[src/rtl/burst_grant_holder.sv]
// -----------------------------------------------------------------------------
// burst_grant_holder
//
// Purpose:
//   Sits behind a combinational fixed-priority arbiter. Forwards requests to
//   the arbiter while idle, latches the resulting one-hot grant as the burst
//   owner, and then muxes the owner's valid/data/last stream onto one shared
//   output channel until the burst ends (last beat, beat limit, or abandon).
//
// Ports:
//   clk_i        clock, rising edge
//   rst_i        synchronous active-high reset
//   req_i        per-port ownership request
//   valid_i      per-port beat valid
//   last_i       per-port last-beat flag (qualified by valid_i)
//   data_i       flattened per-port data, port p at [p*DATA_W +: DATA_W]
//   ready_o      per-port ready, only the owner's bit may be set
//   arb_req_o    request vector to the arbiter
//   arb_gnt_i    one-hot (or zero) grant from the arbiter
//   gnt_o        current owner, one-hot, zero when idle
//   out_valid_o  shared channel valid
//   out_data_o   shared channel data
//   out_last_o   shared channel last (also set on a forced final beat)
//   out_ready_i  shared channel ready
//   truncated_o  one-cycle pulse after a burst is cut at MAX_BEATS
// -----------------------------------------------------------------------------
module burst_grant_holder #(
    parameter int unsigned NUM_PORTS = 4,
    parameter int unsigned DATA_W    = 8,
    parameter int unsigned MAX_BEATS = 4
) (
    input  logic                          clk_i,
    input  logic                          rst_i,
    input  logic [NUM_PORTS-1:0]          req_i,
    input  logic [NUM_PORTS-1:0]          valid_i,
    input  logic [NUM_PORTS-1:0]          last_i,
    input  logic [NUM_PORTS*DATA_W-1:0]   data_i,
    output logic [NUM_PORTS-1:0]          ready_o,
    output logic [NUM_PORTS-1:0]          arb_req_o,
    input  logic [NUM_PORTS-1:0]          arb_gnt_i,
    output logic [NUM_PORTS-1:0]          gnt_o,
    output logic                          out_valid_o,
    output logic [DATA_W-1:0]             out_data_o,
    output logic                          out_last_o,
    input  logic                          out_ready_i,
    output logic                          truncated_o
);

    localparam int unsigned CNT_W = $clog2(MAX_BEATS + 1);
    localparam logic [CNT_W-1:0] LAST_CNT = CNT_W'(MAX_BEATS - 1);

    typedef enum logic {
        IDLE   = 1'b0,
        LOCKED = 1'b1
    } state_e;

    state_e                 state_q;
    logic [NUM_PORTS-1:0]   owner_q;
    logic [CNT_W-1:0]       beat_cnt_q;
    logic [CNT_W-1:0]       beat_cnt_d;
    logic                   truncated_q;

    logic                   locked;
    logic                   owner_valid;
    logic                   owner_last;
    logic                   owner_req;
    logic                   at_max;
    logic                   xfer;
    logic [DATA_W-1:0]      owner_data;

    assign locked      = (state_q == LOCKED);
    assign owner_valid = |(valid_i & owner_q);
    assign owner_last  = |(last_i  & owner_q);
    assign owner_req   = |(req_i   & owner_q);
    assign at_max      = (beat_cnt_q == LAST_CNT);
    assign beat_cnt_d  = beat_cnt_q + CNT_W'(1);

    // Owner data select; owner_q is one-hot or zero, so OR-ing masked slices
    // yields the owner's beat, or zero while idle.
    always_comb begin
        owner_data = '0;
        for (int p = 0; p < NUM_PORTS; p++) begin
            if (owner_q[p]) begin
                owner_data = owner_data | data_i[p*DATA_W +: DATA_W];
            end
        end
    end

    // Handshake is suppressed while reset is asserted so no beat completes
    // on a reset edge.
    assign out_valid_o = locked & owner_valid & ~rst_i;
    assign ready_o     = (locked && !rst_i && out_ready_i) ? owner_q : '0;
    assign out_last_o  = out_valid_o & (owner_last | at_max);
    assign out_data_o  = owner_data;
    assign xfer        = out_valid_o & out_ready_i;

    // Requests reach the arbiter only while idle; masking them while locked
    // keeps the arbiter from producing a competing grant.
    assign arb_req_o   = (!locked && !rst_i) ? req_i : '0;
    assign gnt_o       = locked ? owner_q : '0;
    assign truncated_o = truncated_q;

    // Ownership state machine.
    always_ff @(posedge clk_i) begin
        if (rst_i) begin
            state_q     <= IDLE;
            owner_q     <= '0;
            beat_cnt_q  <= '0;
            truncated_q <= 1'b0;
        end else begin
            truncated_q <= 1'b0;
            case (state_q)
                IDLE: begin
                    if (|arb_gnt_i) begin
                        owner_q    <= arb_gnt_i;
                        beat_cnt_q <= '0;
                        state_q    <= LOCKED;
                    end
                end
                LOCKED: begin
                    if (xfer) begin
                        if (owner_last || at_max) begin
                            // Burst ends; flag it only when the limit, not
                            // the requester, closed it.
                            state_q     <= IDLE;
                            owner_q     <= '0;
                            beat_cnt_q  <= '0;
                            truncated_q <= at_max & ~owner_last;
                        end else begin
                            beat_cnt_q <= beat_cnt_d;
                        end
                    end else if (!owner_req && !owner_valid) begin
                        // Owner walked away without finishing its burst.
                        state_q    <= IDLE;
                        owner_q    <= '0;
                        beat_cnt_q <= '0;
                    end
                end
                default: begin
                    state_q <= IDLE;
                    owner_q <= '0;
                end
            endcase
        end
    end

    // A multi-hot grant from the arbiter would corrupt ownership.
    always_ff @(posedge clk_i) begin
        if (!rst_i && !locked) begin
            assert ($countones(arb_gnt_i) <= 1)
                else $error("burst_grant_holder: multi-hot arb_gnt_i %b", arb_gnt_i);
        end
    end

endmodule

[config.mk]
export PLATFORM = ihp-sg13g2
export DESIGN_NAME = burst_grant_holder
export DESIGN_NICKNAME = d
export VERILOG_FILES = /design/src/rtl/burst_grant_holder.sv
export SDC_FILE = /design/constraint.sdc
export NUM_CORES = 1
export LEC_CHECK = 0
export BUFFER_PORTS_ARGS = -buffer_cell sg13g2_buf_4
export CORE_AREA = 18 18 81 84
export DETAILED_ROUTE_END_ITERATION = 7
export DIE_AREA = 0 0 99 102
export GPL_ROUTABILITY_DRIVEN = 0
export PLACE_DENSITY = 0.72
export SLEW_MARGIN = 20
export SYNTH_ARGS = -nofsm -noshare
export SYNTH_HDL_FRONTEND = slang
export SYNTH_SLANG_ARGS = --single-unit
[constraint.sdc]
create_clock -name clk_i -period 1.4 [get_ports clk_i]
set_input_delay 0.28 -clock clk_i [delete_from_list [all_inputs] [get_ports clk_i]]
set_output_delay 0.28 -clock clk_i [all_outputs]
set_load 0.05 [all_outputs]
==> impl_metrics.sql, run 1 <==
INSERT INTO impl_metrics (metric_group, metric, value, unit) VALUES
('run_status', 'outcome', 'complete, no violations', ''),
('clocking', 'insertion_delay_of_the_later_clocked_pin_in_the_worst_skew_pair', '0.15', 'ns'),
('floorplan', 'ioPinCount', '74', ''),
('route', 'drtPass1Iterations', '4', ''),
('floorplan', 'n_tap_cell', '0', ''),
('synthesis', 'synth_area_leaders', 'dfrbpq_1 (32%), a22oi_1 (17%), and2_1 (6.6%)', ''),
('run', 'max_cap_viol_count', '0', ''),
('global_route', 'grt_pass1_vias', '1165', ''),
('sta', 'post-route-period-util', '90.14', '%'),
('clocking', 'hold_buffer_count_at_cts', '0', ''),
('place', 'hpwl', '4.522', 'mm'),
('setup_path', 'worst-endpoint-arrival', '0.98', 'ns'),
('route', 'iteration_0_drc_markers', '75', ''),
('route', 'detail_route.wl_per_cell', '25.51', 'um'),
('route', 'drc', '0', ''),
('floorplan', 'dieWidth', '99', 'um'),
('clocking', 'clkTransAtPathRegs', '0.05', 'ns'),
('setup_path', 'path_cells', 'a22oi_1, and2_1, nor3_1, buf_4', ''),
('sta', 'fanout_violations', '0', ''),
('route', 'routed-via-count', '1106', ''),
('clocking', 'cts.sinks', '9', ''),
('synthesis', 'synth_area_leader_cell', 'dfrbpq_1', ''),
('synthesis', 'ys_warn_count', '1', ''),
('synthesis', 'postSynthCellCount', '110', ''),
('synthesis', 'synthDominantCellAreaShare', '31.95', '%'),
('final_layout', 'design.final.nets', '250', ''),
('sta', 'achievable-frequency', '0.7924', 'GHz'),
('power_and_ir_drop', 'static-leakage-power', '111.4', 'nW'),
('final_layout', 'fillerInstances', '223', ''),
('synthesis', 'synth-seq-cells', '9', ''),
('power_and_ir_drop', 'power_density', '315.9', 'nW/um2'),
('global_route', 'grt_first_pass_wirelength', '7.740', 'mm'),
('setup_path', 'crit_slowest_cell', 'dfrbpq_1', ''),
('synthesis', 'synth_cell_type_count', '22', ''),
('final_layout', 'syn_to_final_growth', '85.15', '%'),
('global_route', 'gr-usage-all-layers', '6.925', '%'),
('sta', 'fin_hold_viols', '0', ''),
('setup_path', 'cp.required', '1.12', 'ns'),
('sta', 'max_slew_violation_total_from_the_final_report', '0', ''),
('final_layout', 'num_antenna_cells', '0', ''),
('setup_path', 'worst-path-max-fanout', '6', ''),
('floorplan', 'effective_utilization_at_floorplan', '34.43', '%'),
('floorplan', 'rows', '17', ''),
('synthesis', 'synth-main-ff-cell', 'dfrbpq_1', ''),
('setup_path', 'cpPeakStageDelay', '0.25', 'ns'),
('final_layout', 'post_layout_nonfiller_instances', '198', ''),
('clocking', 'root_buffer', 'buf_2', ''),
('sta', 'timing.final.crit_period', '1.262', 'ns'),
('setup_path', 'crit_type', 'flop to primary output', ''),
('worst_hold_path', 'worst_hold_path_type', 'primary input to flop', ''),
('sta', 'max-slew-margin-rel', '90.44', '%'),
('global_route', 'initial_antenna_violation_count', '0', ''),
('route', 'avgViaCountPerCell', '5.586', ''),
('place', 'placedCellCount', '194', ''),
('synthesis', 'avgSynthCellArea', '12.55', 'um2'),
('final_layout', 'layout-drive-gt1-share', '39.39', '%'),
('setup_path', 'crit_path_end_kind', 'primary output', ''),
('global_route', 'grt.overflow.total', '0', ''),
('synthesis', 'synth.cell_area', '1381', 'um2'),
('sta', 'setup_tns', '0', 'ns'),
('clocking', 'ctsLongestPathBuffers', '2', ''),
('clocking', 'tritoncts.num_buffers', '3', ''),
('clocking', 'post_cts_setup_driven_buffer_insertion_count', '0', ''),
('sta', 'tightest_slew', '0.2396', 'ns'),
('floorplan', 'floorplan.die.height', '102', 'um'),
('setup_path', 'startpoint_type', 'flop', ''),
('floorplan', 'coreArea', '4010', 'um2'),
('sta', 'unrepaired_setup_endpoints_after_global_routing', 'no', ''),
('floorplan', 'fp.dieArea', '10100', 'um2'),
('route', 'wire_length_reported_by_the_detailed_router', '5.050', 'mm'),
('place', 'io_buffers', '73', ''),
('power_and_ir_drop', 'ir_drop', '4.116', 'mV'),
('synthesis', 'ys_seq_area_share', '31.95', '%'),
('sta', 'setup_viol', '0', ''),
('route', 'antenna_left', '0', ''),
('clocking', 'cts_htree_levels', '1', ''),
('global_route', 'grt_start_max_net_pins', '9', ''),
('clocking', 'tritoncts', 'done', ''),
('sta', 'skew', '0.004297', 'ns');
[registers in the layout (all words and copies together), names as in the netlist]
register / cells
owner_q: 4
truncated_o: 1
locked: 1
beat_cnt_q: 3
[routing by layer]
| layer | global-route usage (%) | vias to the layer above | wire length [um] |
|---|---|---|---|
| Metal1 | - | 570 | - |
| Metal3 | 9.922 | 21 | 2018 |
| Metal2 | 18.66 | 515 | 2862 |
| Metal4 | 0 | 0 | 169 |
| Metal5 | 0 | - | 0 |
[power breakdown]
group          total, mW  switching (mW)  internal, mW
registers          0.375          0.0133         0.362
clock network     0.0962          0.0516        0.0446
logic              0.336           0.177         0.159
[layout make-up]
class	count	area, um2	area share [%]
timing repair buffer	82	1125	44.00
tie	9	65.32	2.555
sequential	9	444.5	17.39
inverter	7	38.10	1.490
multi-input combinational	87	851.0	33.29
clock buffer	3	27.22	1.065
clock inverter	1	5.443	0.2129
[critical path, delay by kind of cell, from the launching register on]
| kind | cells | cell delay (ns) |
|---|---|---|
| and+or+nand+nor | 2 | 0.26 |
| DFF | 1 | 0.25 |
| buffers and inverters | 1 | 0.16 |
| AOI/OAI and AO/OA | 1 | 0.15 |
[metrics by stage]
step / instance area [um2] / hold slack [ns] / total power, mW / util, % / worst slack (ns)
3_5_place_dp: 2520 / 0.2713 / 0.7131 / 62.85 / 0.1504
2_1_floorplan: 1439 / 0.2520 / 0.5463 / - / 0.1316
4_1_cts: 2553 / 0.2637 / 0.8100 / 63.67 / 0.08143
6_report: 2556 / 0.2676 / 0.8075 / 63.76 / 0.1381
5_1_grt: 2556 / 0.2553 / 0.8445 / 63.76 / 0.04710
3_3_place_gp: 2520 / 0.2668 / 0.7090 / 62.85 / 0.1685
[worst paths after layout]
| path | depth (start not counted) | start | endpoint | slack [ns] |
|---|---|---|---|---|
| min reg2reg | 2 | beat_cnt_q[2] | beat_cnt_q[2] | 0.28 |
| max | 4 | owner_q[0] | out_last_o | 0.14 |
| max reg2reg | 6 | owner_q[1] | owner_q[2] | 0.24 |
| min | 2 | rst_i | locked | 0.27 |
[placed cells by master (no fill, tap or decap)]
cell,n
nand3_1,1
nand2b_1,7
mux2_1,1
and2_1,10
nor3_1,4
and3_1,3
buf_2,3
a21oi_1,5
dfrbpq_2,2
inv_1,8
nand4_1,1
a22oi_1,22
and4_1,1
nand2_1,10
a221oi_1,1
nor2_1,9
buf_4,73
buf_1,9
nand3b_1,2
o21ai_1,3
a21o_1,4
nor2b_1,2
tiehi,9
dfrbpq_1,7
nor4_1,1
[Yosys cell counts, types with 4 or more instances]
cell type and n:
a21o_1 4, a21oi_1 5, a22oi_1 22, and2_1 10
buf_1 6, dfrbpq_1 9, inv_1 7, nand2_1 10
nand2b_1 7, nor2_1 9, nor3_1 4
[cells by family (layout without fill, tap and decap cells)]
family	Yosys count	in the layout	synth area share [%]
and+or+nand+nor	51	51	33.00
AOI/OAI and AO/OA	35	35	27.29
buffers and inverters	13	93	5.917
DFF	9	9	31.95
other	1	9	0.5259
muxes	1	1	1.315
[what timing repair did]
action	in CTS	in global routing
endpoints found under the hold margin	0	0
endpoints found under the setup margin	0	1
gates resized for setup	0	2
Power figures use the tool's default switching activity.
==> inputs of run 2 (changes only) <==
- CTS_BUF_LIST: unset -> sg13g2_buf_4 sg13g2_buf_8 sg13g2_buf_16
==> run 2 against run 1 <==
Net effect: cell count unchanged; clock power up 46%; critical endpoint unchanged; sequential cell count stayed put; count of clock-buffer cells in the layout unchanged; design area rose by 0.64%; highest routed layer unchanged; worst setup slack got worse by 0.0054 ns; clock skew is 0.0023 ns lower; routed wire length is 0.73% higher; largest power group unchanged.
==> impl_metrics.sql, run 2 (same netlist as run 1, synthesis figures left out) <==
INSERT INTO impl_metrics (metric_group, metric, value, unit) VALUES
('floorplan', 'fp.dieArea', '10100', 'um2'),
('route', 'iteration_0_drc_markers', '79', ''),
('route', 'wl_metal2', '2.972', 'mm'),
('final_layout', 'design_area', '2573', 'um2'),
('sta', 'achievable-frequency', '0.7890', 'GHz'),
('final_layout', 'layout_common_cells', 'buf_4 (76), a22oi_1 (22), nand2_1 (10), and2_1 (10)', ''),
('final_layout', 'final_common_cell', 'buf_4', ''),
('global_route', 'grt_first_pass_wirelength', '7.797', 'mm'),
('power_and_ir_drop', 'netSwitchingPower', '0.2493', 'mW'),
('sta', 'max_slew_violation_total_from_the_final_report', '0', ''),
('sta', 'fin_hold_viols', '0', ''),
('clocking', 'clkTransAtPathRegs', '0.04', 'ns'),
('global_route', 'grt_start_max_net_pins', '9', ''),
('final_layout', 'biggestRegsByFlops', 'owner_q x4, beat_cnt_q x3', ''),
('global_route', 'initial_antenna_violation_count', '0', ''),
('sta', 'tightest_slew', '0.2340', 'ns'),
('place', 'postPlaceCellArea', '2520', 'um2'),
('route', 'route.metal3.wl', '2.027', 'mm'),
('clocking', 'cts_htree_levels', '1', ''),
('clocking', 'tritoncts', 'done', ''),
('route', 'drtPass1Iterations', '4', ''),
('final_layout', 'design.final.nets', '250', ''),
('setup_path', 'endpoint', 'out_last_o', ''),
('final_layout', 'syn_to_final_growth', '86.33', '%'),
('route', 'dr_wl_metal4', '87', 'um'),
('floorplan', 'n_tap_cell', '0', ''),
('floorplan', 'dieWidth', '99', 'um'),
('final_layout', 'layout-drive-gt1-share', '39.39', '%'),
('sta', 'fanout_violations', '0', ''),
('clocking', 'ctsLongestPathBuffers', '2', ''),
('route', 'drc', '0', ''),
('setup_path', 'critical_path.startpoint', 'owner_q[0]', ''),
('clocking', 'insertion_delay_of_the_later_clocked_pin_in_the_worst_skew_pair', '0.17', 'ns'),
('power_and_ir_drop', 'sw_frac_of_total', '29.25', '%'),
('power_and_ir_drop', 'power.internal', '0.6029', 'mW'),
('setup_path', 'crit_slowest_cell', 'dfrbpq_1', ''),
('global_route', 'gr-usage-all-layers', '7.019', '%'),
('setup_path', 'startpoint_type', 'flop', ''),
('setup_path', 'path_cells', 'a22oi_1, and2_1, nor3_1, buf_4', ''),
('clocking', 'root_buffer', 'buf_4', ''),
('sta', 'setup_tns', '0', 'ns'),
('route', 'routed-via-count', '1090', ''),
('floorplan', 'floorplan.die.height', '102', 'um'),
('route', 'avgViaCountPerCell', '5.505', ''),
('power_and_ir_drop', 'clock_power_share', '16.4', '%'),
('final_layout', 'num_antenna_cells', '0', ''),
('sta', 'unrepaired_setup_endpoints_after_global_routing', 'no', ''),
('final_layout', 'largest_register', 'owner_q', ''),
('place', 'io_buffers', '73', ''),
('run_status', 'outcome', 'complete, no violations', ''),
('power_and_ir_drop', 'comb_power_share', '39.4', '%'),
('global_route', 'grt.overflow.total', '0', ''),
('power_and_ir_drop', 'ir_drop', '4.449', 'mV'),
('setup_path', 'worst-endpoint-arrival', '0.99', 'ns'),
('route', 'antenna_left', '0', ''),
('sta', 'skew', '0.001963', 'ns'),
('setup_path', 'rr_startpoint', 'owner_q[1]', ''),
('clocking', 'hold_buffer_count_at_cts', '0', ''),
('setup_path', 'cp.required', '1.12', 'ns'),
('global_route', 'grt_pass1_vias', '1164', ''),
('power_and_ir_drop', 'share_seq_of_total_power', '44.2', '%'),
('clocking', 'tritoncts.num_buffers', '3', ''),
('sta', 'setup_viol', '0', ''),
('sta', 'max-slew-margin-rel', '90.67', '%'),
('worst_hold_path', 'worst_hold_path_type', 'primary input to flop', ''),
('power_and_ir_drop', 'static-leakage-power', '110.7', 'nW'),
('floorplan', 'coreArea', '4010', 'um2'),
('final_layout', 'largest_register_ffs', '4', ''),
('run', 'max_cap_viol_count', '0', ''),
('sta', 'timing.final.crit_period', '1.267', 'ns'),
('route', 'detail_route.wl_per_cell', '25.69', 'um'),
('route', 'wire_length_reported_by_the_detailed_router', '5.087', 'mm'),
('setup_path', 'crit_type', 'flop to primary output', ''),
('sta', 'post-route-period-util', '90.53', '%'),
('setup_path', 'worst-path-max-fanout', '6', ''),
('setup_path', 'worstRegToRegCells', '6', ''),
('floorplan', 'ioPinCount', '74', ''),
('floorplan', 'effective_utilization_at_floorplan', '34.43', '%'),
('power_and_ir_drop', 'power_density', '331.3', 'nW/um2'),
('setup_path', 'timing.rr.end', 'owner_q[2]', ''),
('floorplan', 'rows', '17', ''),
('place', 'hpwl', '4.522', 'mm'),
('setup_path', 'cpPeakStageDelay', '0.24', 'ns'),
('setup_path', 'rrSetupSlack', '0.23', 'ns'),
('clocking', 'cts.sinks', '9', ''),
('setup_path', 'crit_path_end_kind', 'primary output', '');
==> run 2: cell types whose count changed in the layout (fill, tap and decap cells not counted) <==
cell   before  now
buf_2       3    0
buf_4      73   76
==> run 2: worst max-delay path: cells and delay by family, from the launching register on <==
| family | cells | cell delay, ns |
|---|---|---|
| flip-flops | 1 | 0.24 |
| AND/OR/NAND/NOR | 2 | 0.26 |
| buffers and inverters | 1 | 0.16 |
| AO/OA/AOI/OAI | 1 | 0.15 |
==> run 2: cell type report <==
cell class / instances / area [um2]
fillers: 223 / 1437
repair buffers: 82 / 1125
multi-input cells: 87 / 851.0
flip-flops and latches: 9 / 444.5
tie cells: 9 / 65.32
clock buffers: 3 / 43.55
inverters: 7 / 38.10
clock inverters: 1 / 5.443
==> run 2: worst min path at each step <==
stage | start | endpoint | cells after the start
2_1_floorplan | beat_cnt_q[2] | beat_cnt_q[2] | 2
6_report | rst_i | locked | 2
3_3_place_gp | beat_cnt_q[2] | beat_cnt_q[2] | 2
4_1_cts | rst_i | locked | 2
5_1_grt | rst_i | locked | 2
3_5_place_dp | beat_cnt_q[2] | beat_cnt_q[2] | 2
==> run 2: per-layer routing <==
layer | vias to the layer above | share of wire, % | global-route usage, %
Metal3 | 19 | 40 | 9.922
Metal4 | 0 | 1.7 | 0
Metal5 | - | 0 | 0
Metal2 | 501 | 58 | 19.09
Metal1 | 570 | - | -
==> run 2: power by group through the flow <==
stage | clock network, mW | logic, mW | registers [mW]
2_1_floorplan | 0 | 0.175 | 0.371
4_1_cts | 0.142 | 0.335 | 0.375
6_report | 0.140 | 0.336 | 0.377
5_1_grt | 0.158 | 0.356 | 0.378
3_5_place_dp | 0 | 0.334 | 0.379
3_3_place_gp | 0 | 0.330 | 0.379
==> run 2: metrics by stage <==
| step | instances | hold WS [ns] | total power, mW | util, % | setup WS, ns |
|---|---|---|---|---|---|
| 6_report | 198 | 0.2580 | 0.8523 | 64.16 | 0.1326 |
| 5_1_grt | 198 | 0.2518 | 0.8920 | 64.16 | 0.04897 |
| 4_1_cts | 198 | 0.2577 | 0.8522 | 64.07 | 0.08048 |
| 3_5_place_dp | 194 | 0.2713 | 0.7131 | 62.85 | 0.1504 |
| 3_3_place_gp | 194 | 0.2668 | 0.7090 | 62.85 | 0.1685 |
| 2_1_floorplan | 118 | 0.2520 | 0.5463 | - | 0.1316 |
==> run 2: timing repair <==
item                                    CTS  global route
hold endpoints to repair                  0             0
setup buffers                             0             0
resized for setup                         0             2
endpoints found under the setup margin    0             1
==> inputs of run 3 (changes only) <==
- CORE_AREA: 18 18 81 84 -> 20 20 83 86
- DIE_AREA: 0 0 99 102 -> 0 0 103 106
==> run 3 against run 2 <==
Net effect: utilization up 4.1 points; worst hold slack better by 0.0077 ns; die area up 8.1%; first-iteration DRC count down 58%; critical path depth unchanged; sequential cell count unchanged; via count down 1.8%; register-to-register slack worse by 0.03 ns; combinational power about the same; power down 0.11%; worst setup slack worse by 0.032 ns; global-route usage down 0.30 points; critical endpoint unchanged; highest routed layer unchanged.
==> impl_metrics.sql, run 3 (same netlist as run 1, synthesis figures left out) <==
INSERT INTO impl_metrics (metric_group, metric, value, unit) VALUES
('clocking', 'cts.sinks', '9', ''),
('sta', 'skew', '0.002527', 'ns'),
('final_layout', 'layout_common_cells', 'buf_4 (76), a22oi_1 (22), nand2_1 (10), and2_1 (10), buf_1 (10)', ''),
('route', 'avgViaCountPerCell', '5.377', ''),
('setup_path', 'cp.required', '1.12', 'ns'),
('sta', 'fin_hold_viols', '0', ''),
('global_route', 'grt_first_pass_wirelength', '7.891', 'mm'),
('setup_path', 'timing.rr.end', 'owner_q[3]', ''),
('worst_hold_path', 'hold_path_end', 'locked', ''),
('sta', 'setup_tns', '0', 'ns'),
('route', 'drc', '0', ''),
('sta', 'post-route-period-util', '92.83', '%'),
('clocking', 'post_cts_setup_driven_buffer_insertion_count', '0', ''),
('floorplan', 'ioPinCount', '74', ''),
('power_and_ir_drop', 'netSwitchingPower', '0.2494', 'mW'),
('clocking', 'cts_htree_levels', '1', ''),
('setup_path', 'family_of_cells_with_the_greatest_summed_delay_on_the_critical_path', 'flip-flops', ''),
('sta', 'max_slew_violation_total_from_the_final_report', '0', ''),
('route', 'dr_wl_metal4', '50', 'um'),
('route', 'antenna_left', '0', ''),
('power_and_ir_drop', 'clock_power_share', '16.3', '%'),
('final_layout', 'syn_to_final_growth', '86.60', '%'),
('setup_path', 'worst-path-max-fanout', '8', ''),
('final_layout', 'num_antenna_cells', '0', ''),
('power_and_ir_drop', 'power.internal', '0.6019', 'mW'),
('floorplan', 'coreArea', '3774', 'um2'),
('setup_path', 'rr_startpoint', 'owner_q[3]', ''),
('floorplan', 'dieWidth', '103', 'um'),
('run_status', 'outcome', 'complete, no violations', ''),
('setup_path', 'critical_path.n_buffers_inverters', '1', ''),
('power_and_ir_drop', 'static-leakage-power', '94.42', 'nW'),
('clocking', 'ctsLongestPathBuffers', '2', ''),
('setup_path', 'startpoint_type', 'flop', ''),
('setup_path', 'crit_slowest_cell', 'dfrbpq_1', ''),
('global_route', 'grt.overflow.total', '0', ''),
('worst_hold_path', 'hold_depth', '2', ''),
('final_layout', 'design.final.nets', '251', ''),
('power_and_ir_drop', 'comb_power_share', '39.7', '%'),
('setup_path', 'cpPeakStageDelay', '0.28', 'ns'),
('clocking', 'root_buffer', 'buf_4', ''),
('clocking', 'insertion_delay_of_the_later_clocked_pin_in_the_worst_skew_pair', '0.17', 'ns'),
('route', 'iteration_0_drc_markers', '33', ''),
('power_and_ir_drop', 'sw_frac_of_total', '29.30', '%'),
('clocking', 'tritoncts.num_buffers', '3', ''),
('place', 'hpwl', '4.783', 'mm'),
('route', 'routed-via-count', '1070', ''),
('worst_hold_path', 'worst_hold_path_type', 'primary input to flop', ''),
('route', 'wl_metal2', '3.151', 'mm'),
('global_route', 'grt_pass1_vias', '1087', ''),
('final_layout', 'final_common_cell', 'buf_4', ''),
('clocking', 'post_cts_resize_count', '0', ''),
('global_route', 'grt_start_max_net_pins', '9', ''),
('sta', 'tightest_slew', '0.2131', 'ns'),
('power_and_ir_drop', 'power_density', '330.5', 'nW/um2'),
('final_layout', 'biggestRegsByFlops', 'owner_q x4, beat_cnt_q x3', ''),
('setup_path', 'worstRegToRegCells', '6', ''),
('sta', 'fanout_violations', '0', ''),
('sta', 'unrepaired_setup_endpoints_after_global_routing', 'no', ''),
('sta', 'max-slew-margin-rel', '91.50', '%'),
('route', 'drtPass1Iterations', '4', ''),
('floorplan', 'fp.dieArea', '10920', 'um2'),
('floorplan', 'rows', '16', ''),
('route', 'wire_length_reported_by_the_detailed_router', '5.312', 'mm'),
('sta', 'timing.final.crit_period', '1.300', 'ns'),
('setup_path', 'rrSetupSlack', '0.20', 'ns'),
('floorplan', 'floorplan.die.height', '106', 'um'),
('final_layout', 'largest_register', 'owner_q', ''),
('clocking', 'hold_buffer_count_at_cts', '0', ''),
('floorplan', 'n_tap_cell', '0', ''),
('clocking', 'tritoncts', 'done', ''),
('global_route', 'gr-usage-all-layers', '6.724', '%'),
('route', 'route.metal3.wl', '2.110', 'mm'),
('setup_path', 'crit_path_end_kind', 'primary output', ''),
('sta', 'setup_viol', '0', ''),
('setup_path', 'path_cells', 'a22oi_1, and2_1, nor3_1, buf_4', ''),
('worst_hold_path', 'hold_start', 'rst_i', ''),
('final_layout', 'largest_register_ffs', '4', ''),
('power_and_ir_drop', 'ir_drop', '6.698', 'mV'),
('setup_path', 'worst-endpoint-arrival', '1.02', 'ns'),
('global_route', 'initial_antenna_violation_count', '0', ''),
('route', 'detail_route.wl_per_cell', '26.69', 'um'),
('sta', 'achievable-frequency', '0.7695', 'GHz'),
('sta', 'final.hold.worst_slack', '0.2657', 'ns'),
('clocking', 'clkTransAtPathRegs', '0.04', 'ns'),
('setup_path', 'instance_count_on_the_critical_path', '4', ''),
('final_layout', 'layout-drive-gt1-share', '38.19', '%'),
('setup_path', 'crit_type', 'flop to primary output', ''),
('place', 'io_buffers', '73', ''),
('floorplan', 'effective_utilization_at_floorplan', '36.59', '%'),
('run', 'max_cap_viol_count', '0', ''),
('power_and_ir_drop', 'share_seq_of_total_power', '44.0', '%');
## run 3: cell count changes in the layout (fill, tap and decap cells not counted)
cell,change
buf_1,+1
dfrbpq_1,+2
dfrbpq_2,-2
## run 3: worst max-delay path by stage
stage	startpoint	to	slack, ns
6_report	owner_q[3]	out_last_o	0.10
2_1_floorplan	valid_i[0]	out_last_o	0.13
5_1_grt	owner_q[3]	out_last_o	0.02
3_5_place_dp	valid_i[3]	owner_q[3]	0.14
4_1_cts	owner_q[3]	out_last_o	0.1
3_3_place_gp	valid_i[0]	owner_q[2]	0.17
## run 3: worst register-to-register path, stage delays in order, from the launching register on
cell      delay (ns)
dfrbpq_1        0.25
a22oi_1         0.19
nand2_1         0.12
a221oi_1        0.16
buf_1           0.17
a21o_1          0.14
a21oi_1         0.06
## run 3: area by class of cell
cell class                 count  area, um2
fill                         215       1198
timing repair buffer          83       1132
multi-input combinational     87      851.0
sequential                     9      440.9
tie                            9      65.32
clock buffer                   3      43.55
inverter                       7      38.10
clock inverter                 1      5.443
## run 3: layer usage
layer | global-route usage (%) | vias up | share of wire, %
Metal1 | - | 573 | -
Metal2 | 18.94 | 487 | 59
Metal3 | 9.414 | 10 | 40
Metal4 | 0 | 0 | 0.94
Metal5 | 0 | - | 0
## run 3: power groups by stage
stage               sequential (mW)  clock [mW]  combinational [mW]
floorplan                     0.371           0               0.175
global placement              0.379           0               0.333
detailed placement            0.378           0               0.338
CTS                           0.374       0.144               0.339
global route                  0.376       0.154               0.361
finish                        0.374       0.139               0.338
## run 3: stage by stage
stage	utilization [%]	instances	power [mW]	worst slack (ns)	instance area, um2
detailed placement	66.97	195	0.7162	0.1444	2527
global route	68.27	199	0.8905	0.01957	2576
global placement	66.97	195	0.7112	0.1748	2527
CTS	68.27	199	0.8579	0.09718	2576
floorplan	-	118	0.5463	0.1316	1439
finish	68.27	199	0.8514	0.1004	2576
